===== src/rtl/limb_pkg.sv =====
// rtl/limb_pkg.sv - shared fetch/control types
// Word and address types plus the entry carried from fetch to control.
package limb_pkg;
  localparam int WORD_W = 32;

  typedef logic [WORD_W-1:0] word_t;
  typedef logic [WORD_W-1:0] addr_t;

  localparam addr_t DEFAULT_RESET_PC = '0;

  typedef struct packed {
    word_t instr;
    addr_t pc;
  } fetch_entry_t;
endpackage


===== src/rtl/fetch_buffer.sv =====
// rtl/fetch_buffer.sv - prefetch FIFO of fetch entries
// Head is read from storage registers; flush empties the queue without clearing storage.
module fetch_buffer
  import limb_pkg::*;
#(
  parameter int  DEPTH = 4,
  localparam int PW    = $clog2(DEPTH),
  localparam int CW    = $clog2(DEPTH + 1)
) (
  input  logic          clk,
  input  logic          rst,
  input  logic          push_i,
  input  fetch_entry_t  push_data_i,
  input  logic          pop_i,
  input  logic          flush_i,
  output fetch_entry_t  head_o,
  output logic          valid_o,
  output logic [CW-1:0] count_o
);
  fetch_entry_t  mem_q [DEPTH];
  logic [PW-1:0] wr_q;
  logic [PW-1:0] rd_q;
  logic [CW-1:0] count_q;
  logic          do_pop;

  assign do_pop = pop_i && (count_q != '0);

  always_ff @(posedge clk or posedge rst) begin
    if (rst) begin
      for (int i = 0; i < DEPTH; i++) mem_q[i] <= '0;
      wr_q    <= '0;
      rd_q    <= '0;
      count_q <= '0;
    end else if (flush_i) begin
      wr_q    <= '0;
      rd_q    <= '0;
      count_q <= '0;
    end else begin
      if (push_i) begin
        mem_q[wr_q] <= push_data_i;
        wr_q        <= wr_q + 1'b1;
      end
      if (do_pop) rd_q <= rd_q + 1'b1;
      case ({push_i, do_pop})
        2'b10:   count_q <= count_q + 1'b1;
        2'b01:   count_q <= count_q - 1'b1;
        default: count_q <= count_q;
      endcase
    end
  end

  assign head_o  = mem_q[rd_q];
  assign valid_o = (count_q != '0);
  assign count_o = count_q;
endmodule


===== src/rtl/instruction_fetch_unit.sv =====
// rtl/instruction_fetch_unit.sv - fetch PC, credit-based issue and return tracking
// Issues one RAM read per cycle while queue plus in-flight reads leave room.
module instruction_fetch_unit
  import limb_pkg::*;
#(
  parameter int    DEPTH    = 4,
  parameter addr_t RESET_PC = DEFAULT_RESET_PC
) (
  input  logic        clk,
  input  logic        rst,
  output logic [31:0] mem_a,
  output logic        mem_rw,
  input  logic [31:0] mem_dout,
  input  logic        redirect,
  input  logic [31:0] redirect_pc,
  output logic        instr_valid,
  input  logic        instr_ready,
  output logic [31:0] instr,
  output logic [31:0] instr_pc
);
  localparam int          CW      = $clog2(DEPTH + 1);
  localparam logic [CW:0] DEPTH_W = (CW + 1)'(DEPTH);

  addr_t         fetch_pc_q, fetch_pc_d;
  addr_t         req_pc_q, req_pc_d;
  logic          req_q, req_d;
  logic          issue;
  logic          push;
  logic          pop;
  logic [CW-1:0] q_count;
  fetch_entry_t  head;
  fetch_entry_t  ret_entry;

  // Pops are deliberately not credited, so a full queue never sees a push.
  assign issue     = !redirect && (({1'b0, q_count} + {{CW{1'b0}}, req_q}) < DEPTH_W);
  assign push      = req_q && !redirect;
  assign pop       = instr_valid && instr_ready;
  assign ret_entry = '{instr: mem_dout, pc: req_pc_q};

  always_comb begin
    fetch_pc_d = fetch_pc_q;
    req_pc_d   = req_pc_q;
    req_d      = 1'b0;
    if (redirect) begin
      fetch_pc_d = redirect_pc;
    end else if (issue) begin
      req_d      = 1'b1;
      req_pc_d   = fetch_pc_q;
      fetch_pc_d = fetch_pc_q + 32'd1;
    end
  end

  always_ff @(posedge clk or posedge rst) begin
    if (rst) begin
      fetch_pc_q <= RESET_PC;
      req_q      <= 1'b0;
      req_pc_q   <= '0;
    end else begin
      fetch_pc_q <= fetch_pc_d;
      req_q      <= req_d;
      req_pc_q   <= req_pc_d;
    end
  end

  fetch_buffer #(.DEPTH(DEPTH)) u_buf (
    .clk        (clk),
    .rst        (rst),
    .push_i     (push),
    .push_data_i(ret_entry),
    .pop_i      (pop),
    .flush_i    (redirect),
    .head_o     (head),
    .valid_o    (instr_valid),
    .count_o    (q_count)
  );

  assign mem_a    = fetch_pc_q;
  assign mem_rw   = 1'b0;
  assign instr    = head.instr;
  assign instr_pc = head.pc;
endmodule

===== config.mk =====
export PLATFORM = ihp-sg13g2
export DESIGN_NAME = instruction_fetch_unit
export DESIGN_NICKNAME = d
export VERILOG_FILES = /design/src/rtl/limb_pkg.sv /design/src/rtl/fetch_buffer.sv /design/src/rtl/instruction_fetch_unit.sv
export SDC_FILE = /design/constraint.sdc
export NUM_CORES = 1
export LEC_CHECK = 0
export ABC_AREA = 0
export ABC_CLOCK_PERIOD_IN_PS = 21300
export BUFFER_PORTS_ARGS = -buffer_cell sg13g2_buf_2
export CAP_MARGIN = 20
export CELL_PAD_IN_SITES_DETAIL_PLACEMENT = 2
export CELL_PAD_IN_SITES_GLOBAL_PLACEMENT = 2
export CORE_MARGIN = 20
export CORE_UTILIZATION = 30
export CTS_BUF_LIST = sg13g2_buf_4
export DETAILED_ROUTE_END_ITERATION = 12
export GPL_TIMING_DRIVEN = 0
export PLACE_DENSITY_LB_ADDON = 0.1
export SLEW_MARGIN = 20
export SYNTH_ARGS = -nofsm -noshare
export SYNTH_HDL_FRONTEND = slang
export SYNTH_SLANG_ARGS = --single-unit
export TNS_END_PERCENT = 10

===== constraint.sdc =====
create_clock -name clk -period 21.3 [get_ports clk]
set_input_delay 3.195 -clock clk [delete_from_list [all_inputs] [get_ports clk]]
set_output_delay 3.195 -clock clk [all_outputs]
set_load 0.03 [all_outputs]

==> out/metrics.csv, run 1 <==
metric,value,unit
final setup vio count,0,
drt total wl,62.6,mm
max-fanout violation count,1,
RSZ-0062 raised after global routing,no,
failing checks,max-fanout violations,
CP required,18.11,ns
worst-margin pin slew,0.559,ns
DRC,0,
nets@finish,1395,
proportion of layout cells with a drive suffix above 1,22.8,%
"commonest non-fill, non-tap cell in the layout",dfrbpq_1,
"critical path fanouts, max",8,
# hold bufs at CTS,0,
Reg2Reg Depth,11,
NetSw,0.449,mW
Seq pwr share,61.3,%
number of H-tree levels,4,
Setup TNS,0,ns
sequential element share of the synthesized area,60.4,%
crit path capture type,output pin,
largest net degree at the start of global routing,17,
area grow syn2layout,13.8,%
Yosys cell types,33,
vias per cell,6.73,
clock buffer depth,3,
worst hold stages,1,
"Min Clock Period, post-route",5.54,ns
Antenna Nets Post-Route,0,
Clock transition at path regs,0.04,ns
Site Rows,78,
Achievable Freq,0.181,GHz
R2R Setup Slk,19.25,ns
chip width,338,µm
IO Port Bufs,164,
GRT Util Overall,7.23,%
global route overflow,0,
Final Cycle Share,26.0,%
storage element area,0.0161,mm²
sw frac,23.2,%
post-synth top area share,60.4,%
CTS tree,done,
cts repair resizes,0,
post-synth top area cell,dfrbpq_1,
Yosys reg bits,328,
hold path startpoint,u_buf.mem_q[20],
Die Footprint,0.114,mm²
final cell utilization of the core,34.5,%
critical path arrival,2.34,ns
ant diodes,0,
Max Transition Viols Final,0,
Max rail drop VDD,0.000549,V
wire length per cell,46.2,µm
Hold WC Path Type,flip-flop to flip-flop,
outcome,finished with violations,
Syn Std Cell Area,0.0266,mm²
"Hold Vio Cnt, Final",0,
FF-to-FF End,u_buf.mem_q[187],
Initial Utilization,30.3,%
Multi-input gate area,0.00979,mm²
first-pass iteration count of the detailed router,4,
Max-Cap Viols,0,
Detail Placement HPWL,47.1,mm
first-pass GRT wire length,91.1,mm
Pint,1.48,mW
Gate power share,22.8,%
critical path class,flip-flop to output pin,
R2R Path Start,req_q,
Clock Power Share,15.9,%
Die Y,338,µm
CTS Sinks,328,
GPL Wtd Cong,0.511,
Mean Syn Cell Area,27.6,µm²
Power per Cell Area,64.0,mW/mm²
Slew HR,77.7,%
DR vias,9112,
Worst Clk Skew,0.0103,ns
Synth Warn #,1,
# Taps,0,
"commonest non-fill, non-tap cells in the layout","328 x dfrbpq_1, 291 x mux2_1, 205 x buf_2",
startpoint types,flip-flop,
drt initial violations,279,
Synth area leaders,"dfrbpq_1 60%, mux2_1 20%, mux4_1 9.2%, buf_2 1.4%, xnor2_1 1.4%",
vias in the first global route,10800,
Ports,166,
LEAKAGE,3750,nW
clk root buf,buf_4,
cts bufs inserted,80,
Mapped Cells,963,
Core Area,0.0877,mm²
"Setup Fix Bufs, Post-CTS",0,
worst hold endpoint,u_buf.mem_q[20],
syn nets,1031,
fillers,5590,
initial antenna violation count,1,
Worst-Skew Late Latency,0.45,ns
cells by family after synthesis:
logic type             share of synthesized area, %
XOR/XNOR                                       1.96
multiplexers                                   29.0
buffers and inverters                          2.75
AO/OA/AOI/OAI                                  1.18
flip-flops                                     60.4
other                                        0.0273
AND/OR/NAND/NOR                                4.65
metrics by stage:
stage                     total power [mW]  area, µm²  cells  worst slack (ns)  hold WS [ns]
final                                 1.94      30300   1354             15.76         0.320
after global routing                  2.03      30300   1354             15.52         0.329
after CTS                             1.96      30300   1354             15.63         0.323
after detailed placement              1.65      28900   1245             16.15         0.309
after global placement                1.67      28100   1127              9.49         0.308
after floorplan                       1.50      26600    963             12.37         0.299
power groups by stage:
stage | sequential (mW) | combinational, mW | clock [mW]
2_1_floorplan | 1.19 | 0.311 | 0
3_3_place_gp | 1.23 | 0.438 | 0
3_5_place_dp | 1.20 | 0.453 | 0
4_1_cts | 1.19 | 0.455 | 0.312
5_1_grt | 1.21 | 0.480 | 0.339
6_report | 1.19 | 0.442 | 0.307
Yosys cell counts, drive strengths merged:
| cell | instances |
|---|---|
| a21o | 1 |
| a21oi | 1 |
| a22oi | 1 |
| and2 | 1 |
| and3 | 6 |
| and4 | 1 |
| buf | 74 |
| dfrbpq | 328 |
| inv | 8 |
| mux2 | 291 |
| mux4 | 64 |
| nand2 | 45 |
| nand2b | 4 |
| nand3 | 15 |
| nand3b | 3 |
| nand4 | 5 |
| nor2 | 17 |
| nor2b | 2 |
| nor3 | 10 |
| nor4 | 12 |
| o21ai | 31 |
| or2 | 2 |
| or3 | 1 |
| or4 | 3 |
| tielo | 1 |
| xnor2 | 25 |
| xor2 | 11 |
registers in the layout, summed over array words and instances (netlist names):
name,count
req_pc_q,32
req_q,1
u_buf.wr_q,2
u_buf.rd_q,2
u_buf.mem_q,256
u_buf.count_o,3
mem_a,32
layer usage:
layer | GRT usage [%] | wire (µm)
Metal2 | 17.3 | 33300
Metal3 | 12.1 | 29200
Metal4 | 0 | 151
Metal5 | 0 | 14
how the worst max path moves through the flow:
stage	start	endpoint	slack, ns
3_5_place_dp	u_buf.rd_q[1]	instr_pc[29]	16.15
4_1_cts	u_buf.rd_q[1]	instr_pc[29]	15.63
6_report	u_buf.rd_q[1]	instr_pc[29]	15.76
5_1_grt	u_buf.rd_q[1]	instr_pc[29]	15.52
2_1_floorplan	rst	mem_a[0]	12.37
3_3_place_gp	rst	u_buf.mem_q[227]	9.49
worst max-delay path, cell delays in order, from the launching register on:
cell	delay (ns)
dfrbpq_1	0.17
buf_1	0.08
buf_2	0.12
buf_1	0.31
buf_2	0.22
buf_1	0.43
mux4_1	0.41
buf_2	0.15
layout make-up:
type / count / area share (%)
Buffer: 74 / 2.27
Tie cell: 1 / 0.0240
Inverter: 8 / 0.144
Multi-Input combinational cell: 552 / 32.3
Clock inverter: 28 / 0.539
Timing Repair Buffer: 282 / 7.74
Sequential cell: 328 / 53.1
Clock buffer: 81 / 3.88
Power figures use the tool's default switching activity.
==> inputs of run 2 (changes only) <==
ABC_CLOCK_PERIOD_IN_PS = 4500   (was 21300)
clock period = 4.5 ns   (was 21.3 ns; I/O delays follow)
==> out/metrics.csv, run 2 (synthesis results as in run 1) <==
metric,value,unit,change
outcome,finished with violations,,unchanged
Gate power share,22.8,%,about the same
max-fanout violation count,1,,unchanged
final hold slack,0.320,ns,about the same
"critical path fanouts, max",8,,unchanged
drt initial violations,299,,was 279
post-route setup slack,1.46,ns,was 15.76 ns
clock buffer depth,3,,unchanged
"Hold Vio Cnt, Final",0,,unchanged
drt total wl,62.6,mm,about the same
final setup vio count,0,,unchanged
"commonest non-fill, non-tap cells in the layout","328 x dfrbpq_1, 291 x mux2_1, 205 x buf_2",,unchanged
area grow syn2layout,13.9,%,was 13.8%
"Min Clock Period, post-route",3.04,ns,
CP required,3.83,ns,was 18.11 ns
vias in the first global route,10900,,was 10800
Pint,7.03,mW,was 1.48 mW
proportion of layout cells with a drive suffix above 1,23.0,%,was 22.8%
Slew HR,79.7,%,was 77.7%
nets@finish,1396,,was 1395
GRT Util Overall,7.15,%,was 7.23%
GPL Wtd Cong,0.511,,about the same
Max Transition Viols Final,0,,unchanged
Setup TNS,0,ns,unchanged
"worst slack, placed",1.89,ns,was 16.15 ns
Max rail drop VDD,0.00272,V,was 0.000549 V
largest stage delay on the critical path,0.43,ns,about the same
failing checks,max-fanout violations,,unchanged
"Setup Fix Bufs, Post-CTS",0,,unchanged
Core Area,0.0877,mm²,unchanged
Pwr Total,9.16,mW,was 1.94 mW
Achievable Freq,0.329,GHz,
fillers,5628,,was 5590
ant diodes,0,,unchanged
Die Footprint,0.114,mm²,unchanged
Final Cycle Share,67.5,%,
storage element area,0.0161,mm²,unchanged
Site Rows,78,,unchanged
hold path startpoint,u_buf.mem_q[98],,was u_buf.mem_q[20]
first-pass GRT wire length,90.5,mm,was 91.1 mm
Post-Place Cells,1246,,was 1245
vias per cell,6.70,,was 6.73
Die Y,338,µm,unchanged
# Taps,0,,unchanged
Top reg by flops,u_buf.mem_q,,unchanged
Final Instance Area,0.0303,mm²,about the same
IO Port Bufs,164,,unchanged
final cell utilization of the core,34.5,%,about the same
Seq pwr share,61.4,%,was 61.3%
# hold bufs at CTS,0,,unchanged
Antenna Nets Post-Route,0,,unchanged
cts bufs inserted,80,,unchanged
R2R Path Start,req_q,,unchanged
RSZ-0062 raised after global routing,no,,unchanged
critical path arrival,2.36,ns,was 2.34 ns
CTS Sinks,328,,unchanged
worst-margin pin slew,0.508,ns,was 0.559 ns
Worst-Skew Late Latency,0.45,ns,about the same
clk root buf,buf_4,,unchanged
largest net degree at the start of global routing,17,,unchanged
startpoint types,flip-flop,,unchanged
NetSw,2.13,mW,was 0.449 mW
critical path class,flip-flop to output pin,,unchanged
CP Launch Point,u_buf.rd_q[1],,unchanged
Worst Clk Skew,0.0195,ns,was 0.0103 ns
chip width,338,µm,unchanged
Multi-input gate area,0.00979,mm²,unchanged
crit path capture type,output pin,,unchanged
initial antenna violation count,0,,was 1
Detail Placement HPWL,47.1,mm,about the same
LEAKAGE,3740,nW,was 3750 nW
wire length per cell,46.1,µm,was 46.2 µm
global route overflow,0,,unchanged
DRC,0,,unchanged
"Slowest-stage cell, CP",buf_1,,unchanged
number of H-tree levels,4,,unchanged
Ports,166,,unchanged
Clock transition at path regs,0.05,ns,was 0.04 ns
sw frac,23.2,%,about the same
CTS tree,done,,unchanged
Initial Utilization,30.3,%,unchanged
Final Non-Filler Cells,1357,,was 1354
max reg flops,256,,unchanged
Max-Cap Viols,0,,unchanged
"commonest non-fill, non-tap cell in the layout",dfrbpq_1,,unchanged
Power per Cell Area,302,mW/mm²,was 64.0 mW/mm²
Area after DPL,0.0290,mm²,was 0.0289 mm²
first-pass iteration count of the detailed router,4,,unchanged
cts repair resizes,0,,unchanged
Clock Power Share,15.8,%,was 15.9%
DR vias,9094,,was 9112
crit path cell chain,"buf_1, buf_2, buf_1, buf_2, buf_1, mux4_1, buf_2",,unchanged
Hold WC Path Type,flip-flop to flip-flop,,unchanged
run 2: layout make-up:
class | instances | area share, %
sequential | 328 | 53.0
clock buffer | 81 | 3.88
buffer | 74 | 2.27
clock inverter | 30 | 0.587
multi-input combinational | 552 | 32.3
tie | 1 | 0.0239
timing repair buffer | 283 | 7.76
inverter | 8 | 0.150
run 2: worst paths after layout:
| check | slack [ns] | to | cells after the start |
|---|---|---|---|
| min in group asynchronous | 0.79 | u_buf.mem_q[5] | 4 |
| setup / recovery | 1.46 | instr[30] | 7 |
| hold reg to reg | 0.32 | u_buf.mem_q[98] | 1 |
| hold / removal | 0.32 | u_buf.mem_q[98] | 1 |
| max in group asynchronous | 2.91 | u_buf.mem_q[203] | 7 |
| setup reg to reg | 2.38 | u_buf.mem_q[75] | 11 |
run 2: metal layers:
layer | vias up | track usage [%] | share of wire [%] | wire length [µm]
Metal3 | 32 | 12.6 | 48 | 29900
Metal2 | 4458 | 16.3 | 51 | 32000
Metal5 | - | 0 | 0 | 0
Metal1 | 4604 | - | - | -
Metal4 | 0 | 0.0559 | 1.1 | 659
run 2: worst max-delay path, delay by kind of cell (launching register included):
family / cells / cell delay [ns]
buffers and inverters: 6 / 1.34
muxes: 1 / 0.40
DFF: 1 / 0.18
run 2: power by group through the flow:
stage	clock network, mW	logic [mW]	registers [mW]
5_1_grt	1.61	2.27	5.71
2_1_floorplan	0	1.47	5.59
6_report	1.45	2.09	5.62
3_3_place_gp	0	2.07	5.74
3_5_place_dp	0	2.15	5.68
4_1_cts	1.48	2.15	5.64
==> inputs of run 3 (changes only) <==
ABC_AREA = 1   (was 0)
ABC_CLOCK_PERIOD_IN_PS = 2700   (was 4500)
clock period = 2.7 ns   (was 4.5 ns; I/O delays follow)
==> out/metrics.csv, run 3 <==
metric,value,unit,change
outcome,finished with violations,,unchanged
failing checks,max-fanout violations,,unchanged
Final Cycle Share,96.4,%,
clk root buf,buf_4,,unchanged
sequential element share of the synthesized area,59.9,%,was 60.4%
DR vias,13300,,was 9094
R2R Setup Slk,0.1,ns,was 2.38 ns
area grow syn2layout,16.0,%,was 13.9%
max-fanout violation count,1,,unchanged
CP Launch Point,mem_a[1],,was u_buf.rd_q[1]
Detail Placement HPWL,61.5,mm,was 47.1 mm
# Taps,0,,unchanged
largest net degree at the start of global routing,17,,unchanged
FF-to-FF End,mem_a[31],,was u_buf.mem_q[75]
busiest grt layer,Metal2,,unchanged
WL Metal4,961,µm,was 659 µm
Slew HR,87.7,%,was 79.7%
Mean Syn Cell Area,16.3,µm²,was 27.6 µm²
"commonest non-fill, non-tap cell in the layout",nand2_1,,was dfrbpq_1
max reg flops,256,,unchanged
"critical path fanouts, max",4,,was 8
first-pass iteration count of the detailed router,4,,unchanged
Die Footprint,0.115,mm²,was 0.114 mm²
R2R Path Start,mem_a[1],,was req_q
final cell utilization of the core,35.4,%,was 34.5%
startpoint types,flip-flop,,unchanged
vias in the first global route,14900,,was 10900
chip width,339,µm,was 338 µm
Yosys cell types,25,,was 33
Achievable Freq,0.384,GHz,
vias per cell,6.27,,was 6.70
Initial Utilization,30.5,%,was 30.3%
Site Rows,78,,unchanged
CTS tree,done,,unchanged
RSZ-0062 raised after global routing,yes,,was no
IO Port Bufs,163,,was 164
Worst-Skew Late Latency,0.45,ns,about the same
Max Transition Viols Final,0,,unchanged
worst-margin pin slew,0.308,ns,was 0.508 ns
global route overflow,0,,unchanged
ant diodes,0,,unchanged
Mapped Cells,1643,,was 963
Pwr Total,17.2,mW,was 9.16 mW
drt total wl,80.8,mm,was 62.6 mm
Reg2Reg Depth,20,,was 11
Synth Warn #,1,,unchanged
Top reg by flops,u_buf.mem_q,,unchanged
drt initial violations,488,,was 299
"Top FF cell, synth",dfrbpq_1,,unchanged
Clock transition at path regs,0.05,ns,about the same
Worst Clk Skew,0.0155,ns,was 0.0195 ns
Ports,166,,unchanged
GRT Util Overall,9.03,%,was 7.15%
Max rail drop VDD,0.0105,V,was 0.00272 V
GPL Wtd Cong,0.524,,was 0.511
Die Y,339,µm,was 338 µm
Hold WC Path Type,input pin to flip-flop,,was flip-flop to flip-flop
routed wl Metal3,37.3,mm,was 29.9 mm
Max-Cap Viols,0,,unchanged
Yosys reg bits,328,,unchanged
# hold bufs at CTS,0,,unchanged
initial antenna violation count,0,,unchanged
Area after DPL,0.0296,mm²,was 0.0290 mm²
critical path class,flip-flop to flip-flop,,was flip-flop to output pin
routing usage on Metal3,15.0,%,was 12.6%
most instantiated cells after synthesis,"462 x nand2_1, 328 x dfrbpq_1, 312 x o21ai_1",,"was 328 x dfrbpq_1, 291 x mux2_1, 64 x mux4_1"
proportion of layout cells with a drive suffix above 1,13.2,%,was 23.0%
Syn Std Cell Area,0.0268,mm²,was 0.0266 mm²
wire length per cell,38.2,µm,was 46.1 µm
critical path arrival,2.93,ns,was 2.36 ns
CP Capture Point,mem_a[31],,was instr[30]
Core Area,0.0880,mm²,was 0.0877 mm²
CP required,3.02,ns,was 3.83 ns
nets@finish,2152,,was 1396
post-synth top area share,59.9,%,was 60.4%
cts bufs inserted,81,,was 80
CTS Sinks,328,,unchanged
syn nets,1711,,was 1031
wl on Metal2,42.5,mm,was 32.0 mm
top-count cell post-synth,nand2_1,,was dfrbpq_1
LEAKAGE,3640,nW,was 3740 nW
post-synth top area cell,dfrbpq_1,,unchanged
Synth area leaders,"dfrbpq_1 60%, nand2_1 12%, o21ai_1 11%, a21oi_1 4.8%, buf_1 3.4%",,"was dfrbpq_1 60%, mux2_1 20%, mux4_1 9.2%, buf_2 1.4%, xnor2_1 1.4%"
Metal2 usage,21.8,%,was 16.3%
crit path capture type,flip-flop,,was output pin
clock buffer depth,3,,unchanged
Power per Cell Area,553,mW/mm²,was 302 mW/mm²
"commonest non-fill, non-tap cells in the layout","461 x nand2_1, 325 x dfrbpq_1, 312 x buf_1, 312 x o21ai_1, 173 x buf_2",,"was 328 x dfrbpq_1, 291 x mux2_1, 205 x buf_2"
"Min Clock Period, post-route",2.60,ns,
DRC,0,,unchanged
first-pass GRT wire length,118,mm,was 90.5 mm
"Hold Vio Cnt, Final",0,,unchanged
Final Instance Area,0.0311,mm²,was 0.0303 mm²
Metal4 Resource Use GR,0,%,was 0.0559%
number of H-tree levels,4,,unchanged
Antenna Nets Post-Route,0,,unchanged
final setup vio count,0,,unchanged
==> run 3: cell type report <==
type                    count  area (µm²)
tie cells                   1        7.26
clock inverters            32         191
fillers                  6064       56900
clock buffers              81        1180
repair buffers            358        2910
inverters                  99         546
multi-input cells        1087        9280
flip-flops and latches    328       16100
plain buffers             128         938
==> run 3: power breakdown <==
group	total, mW	internal [mW]	switching [mW]
Clock	2.46	1.14	1.32
Sequential	10.1	9.40	0.683
Combinational	4.67	1.48	3.19
==> run 3: critical path, stage by stage, from the launching register on <==
cell      delay [ns]
dfrbpq_2        0.22
nand2_2         0.10
nor3_2          0.11
nand4_1         0.16
nor3_2          0.15
nand4_1         0.13
buf_2           0.12
nor3_2          0.09
nand4_1         0.11
buf_4           0.11
nor3_2          0.14
nand4_1         0.12
buf_2           0.12
nor3_2          0.15
nand3_1         0.19
nor3_2          0.17
nand2_2         0.09
nand2_2         0.04
nand3_1         0.08
nand2_2         0.05
nand2_2         0.04
==> run 3: layer usage <==
metal | vias to the layer above | part of all wire, %
Metal1 | 6697 | -
Metal2 | 6443 | 53
Metal3 | 120 | 46
Metal4 | 2 | 1.2
Metal5 | - | 0.048
==> run 3: how the worst min path moves through the flow <==
stage / start / end / slack [ns] / depth (start not counted)
final: redirect_pc[1] / mem_a[1] / 0.15 / 3
after global routing: redirect_pc[22] / mem_a[22] / 0.07 / 3
after CTS: redirect_pc[22] / mem_a[22] / 0.10 / 3
after detailed placement: u_buf.mem_q[252] / u_buf.mem_q[252] / 0.28 / 2
after global placement: u_buf.mem_q[69] / u_buf.mem_q[69] / 0.28 / 2
after floorplan: u_buf.mem_q[100] / u_buf.mem_q[100] / 0.27 / 2
==> run 3: timing repair <==
action                                 4_1_cts  5_1_grt
setup buffers                                9       13
setup endpoints to repair                    7       21
gates resized for setup                      0       12
pin swaps                                    5       10
endpoints found under the hold margin        0        0
==> run 3: metrics by stage <==
stage	worst slack [ns]	setup TNS, ns	hold slack, ns	instances
2_1_floorplan	0.207	0	0.268	1643
3_3_place_gp	-0.411	-59.00	0.277	1806
3_5_place_dp	-0.396	-1.75	0.281	1979
4_1_cts	0.0150	0	0.105	2101
5_1_grt	-0.132	-0.482	0.0736	2114
6_report	0.0977	0	0.146	2114
==> run 3: cells by family (layout without fill, tap and decap cells) <==
kind of cell           after synthesis  count (layout)  share of synthesized area (%)
AND/OR/NAND/NOR                    540             540                           15.3
buffers and inverters              227             698                           5.50
AO/OA/AOI/OAI                      536             536                           18.7
multiplexers                         1               1                         0.0676
flip-flops                         328             328                           59.9
other                                1               1                         0.0271
XOR/XNOR                            10              10                          0.541
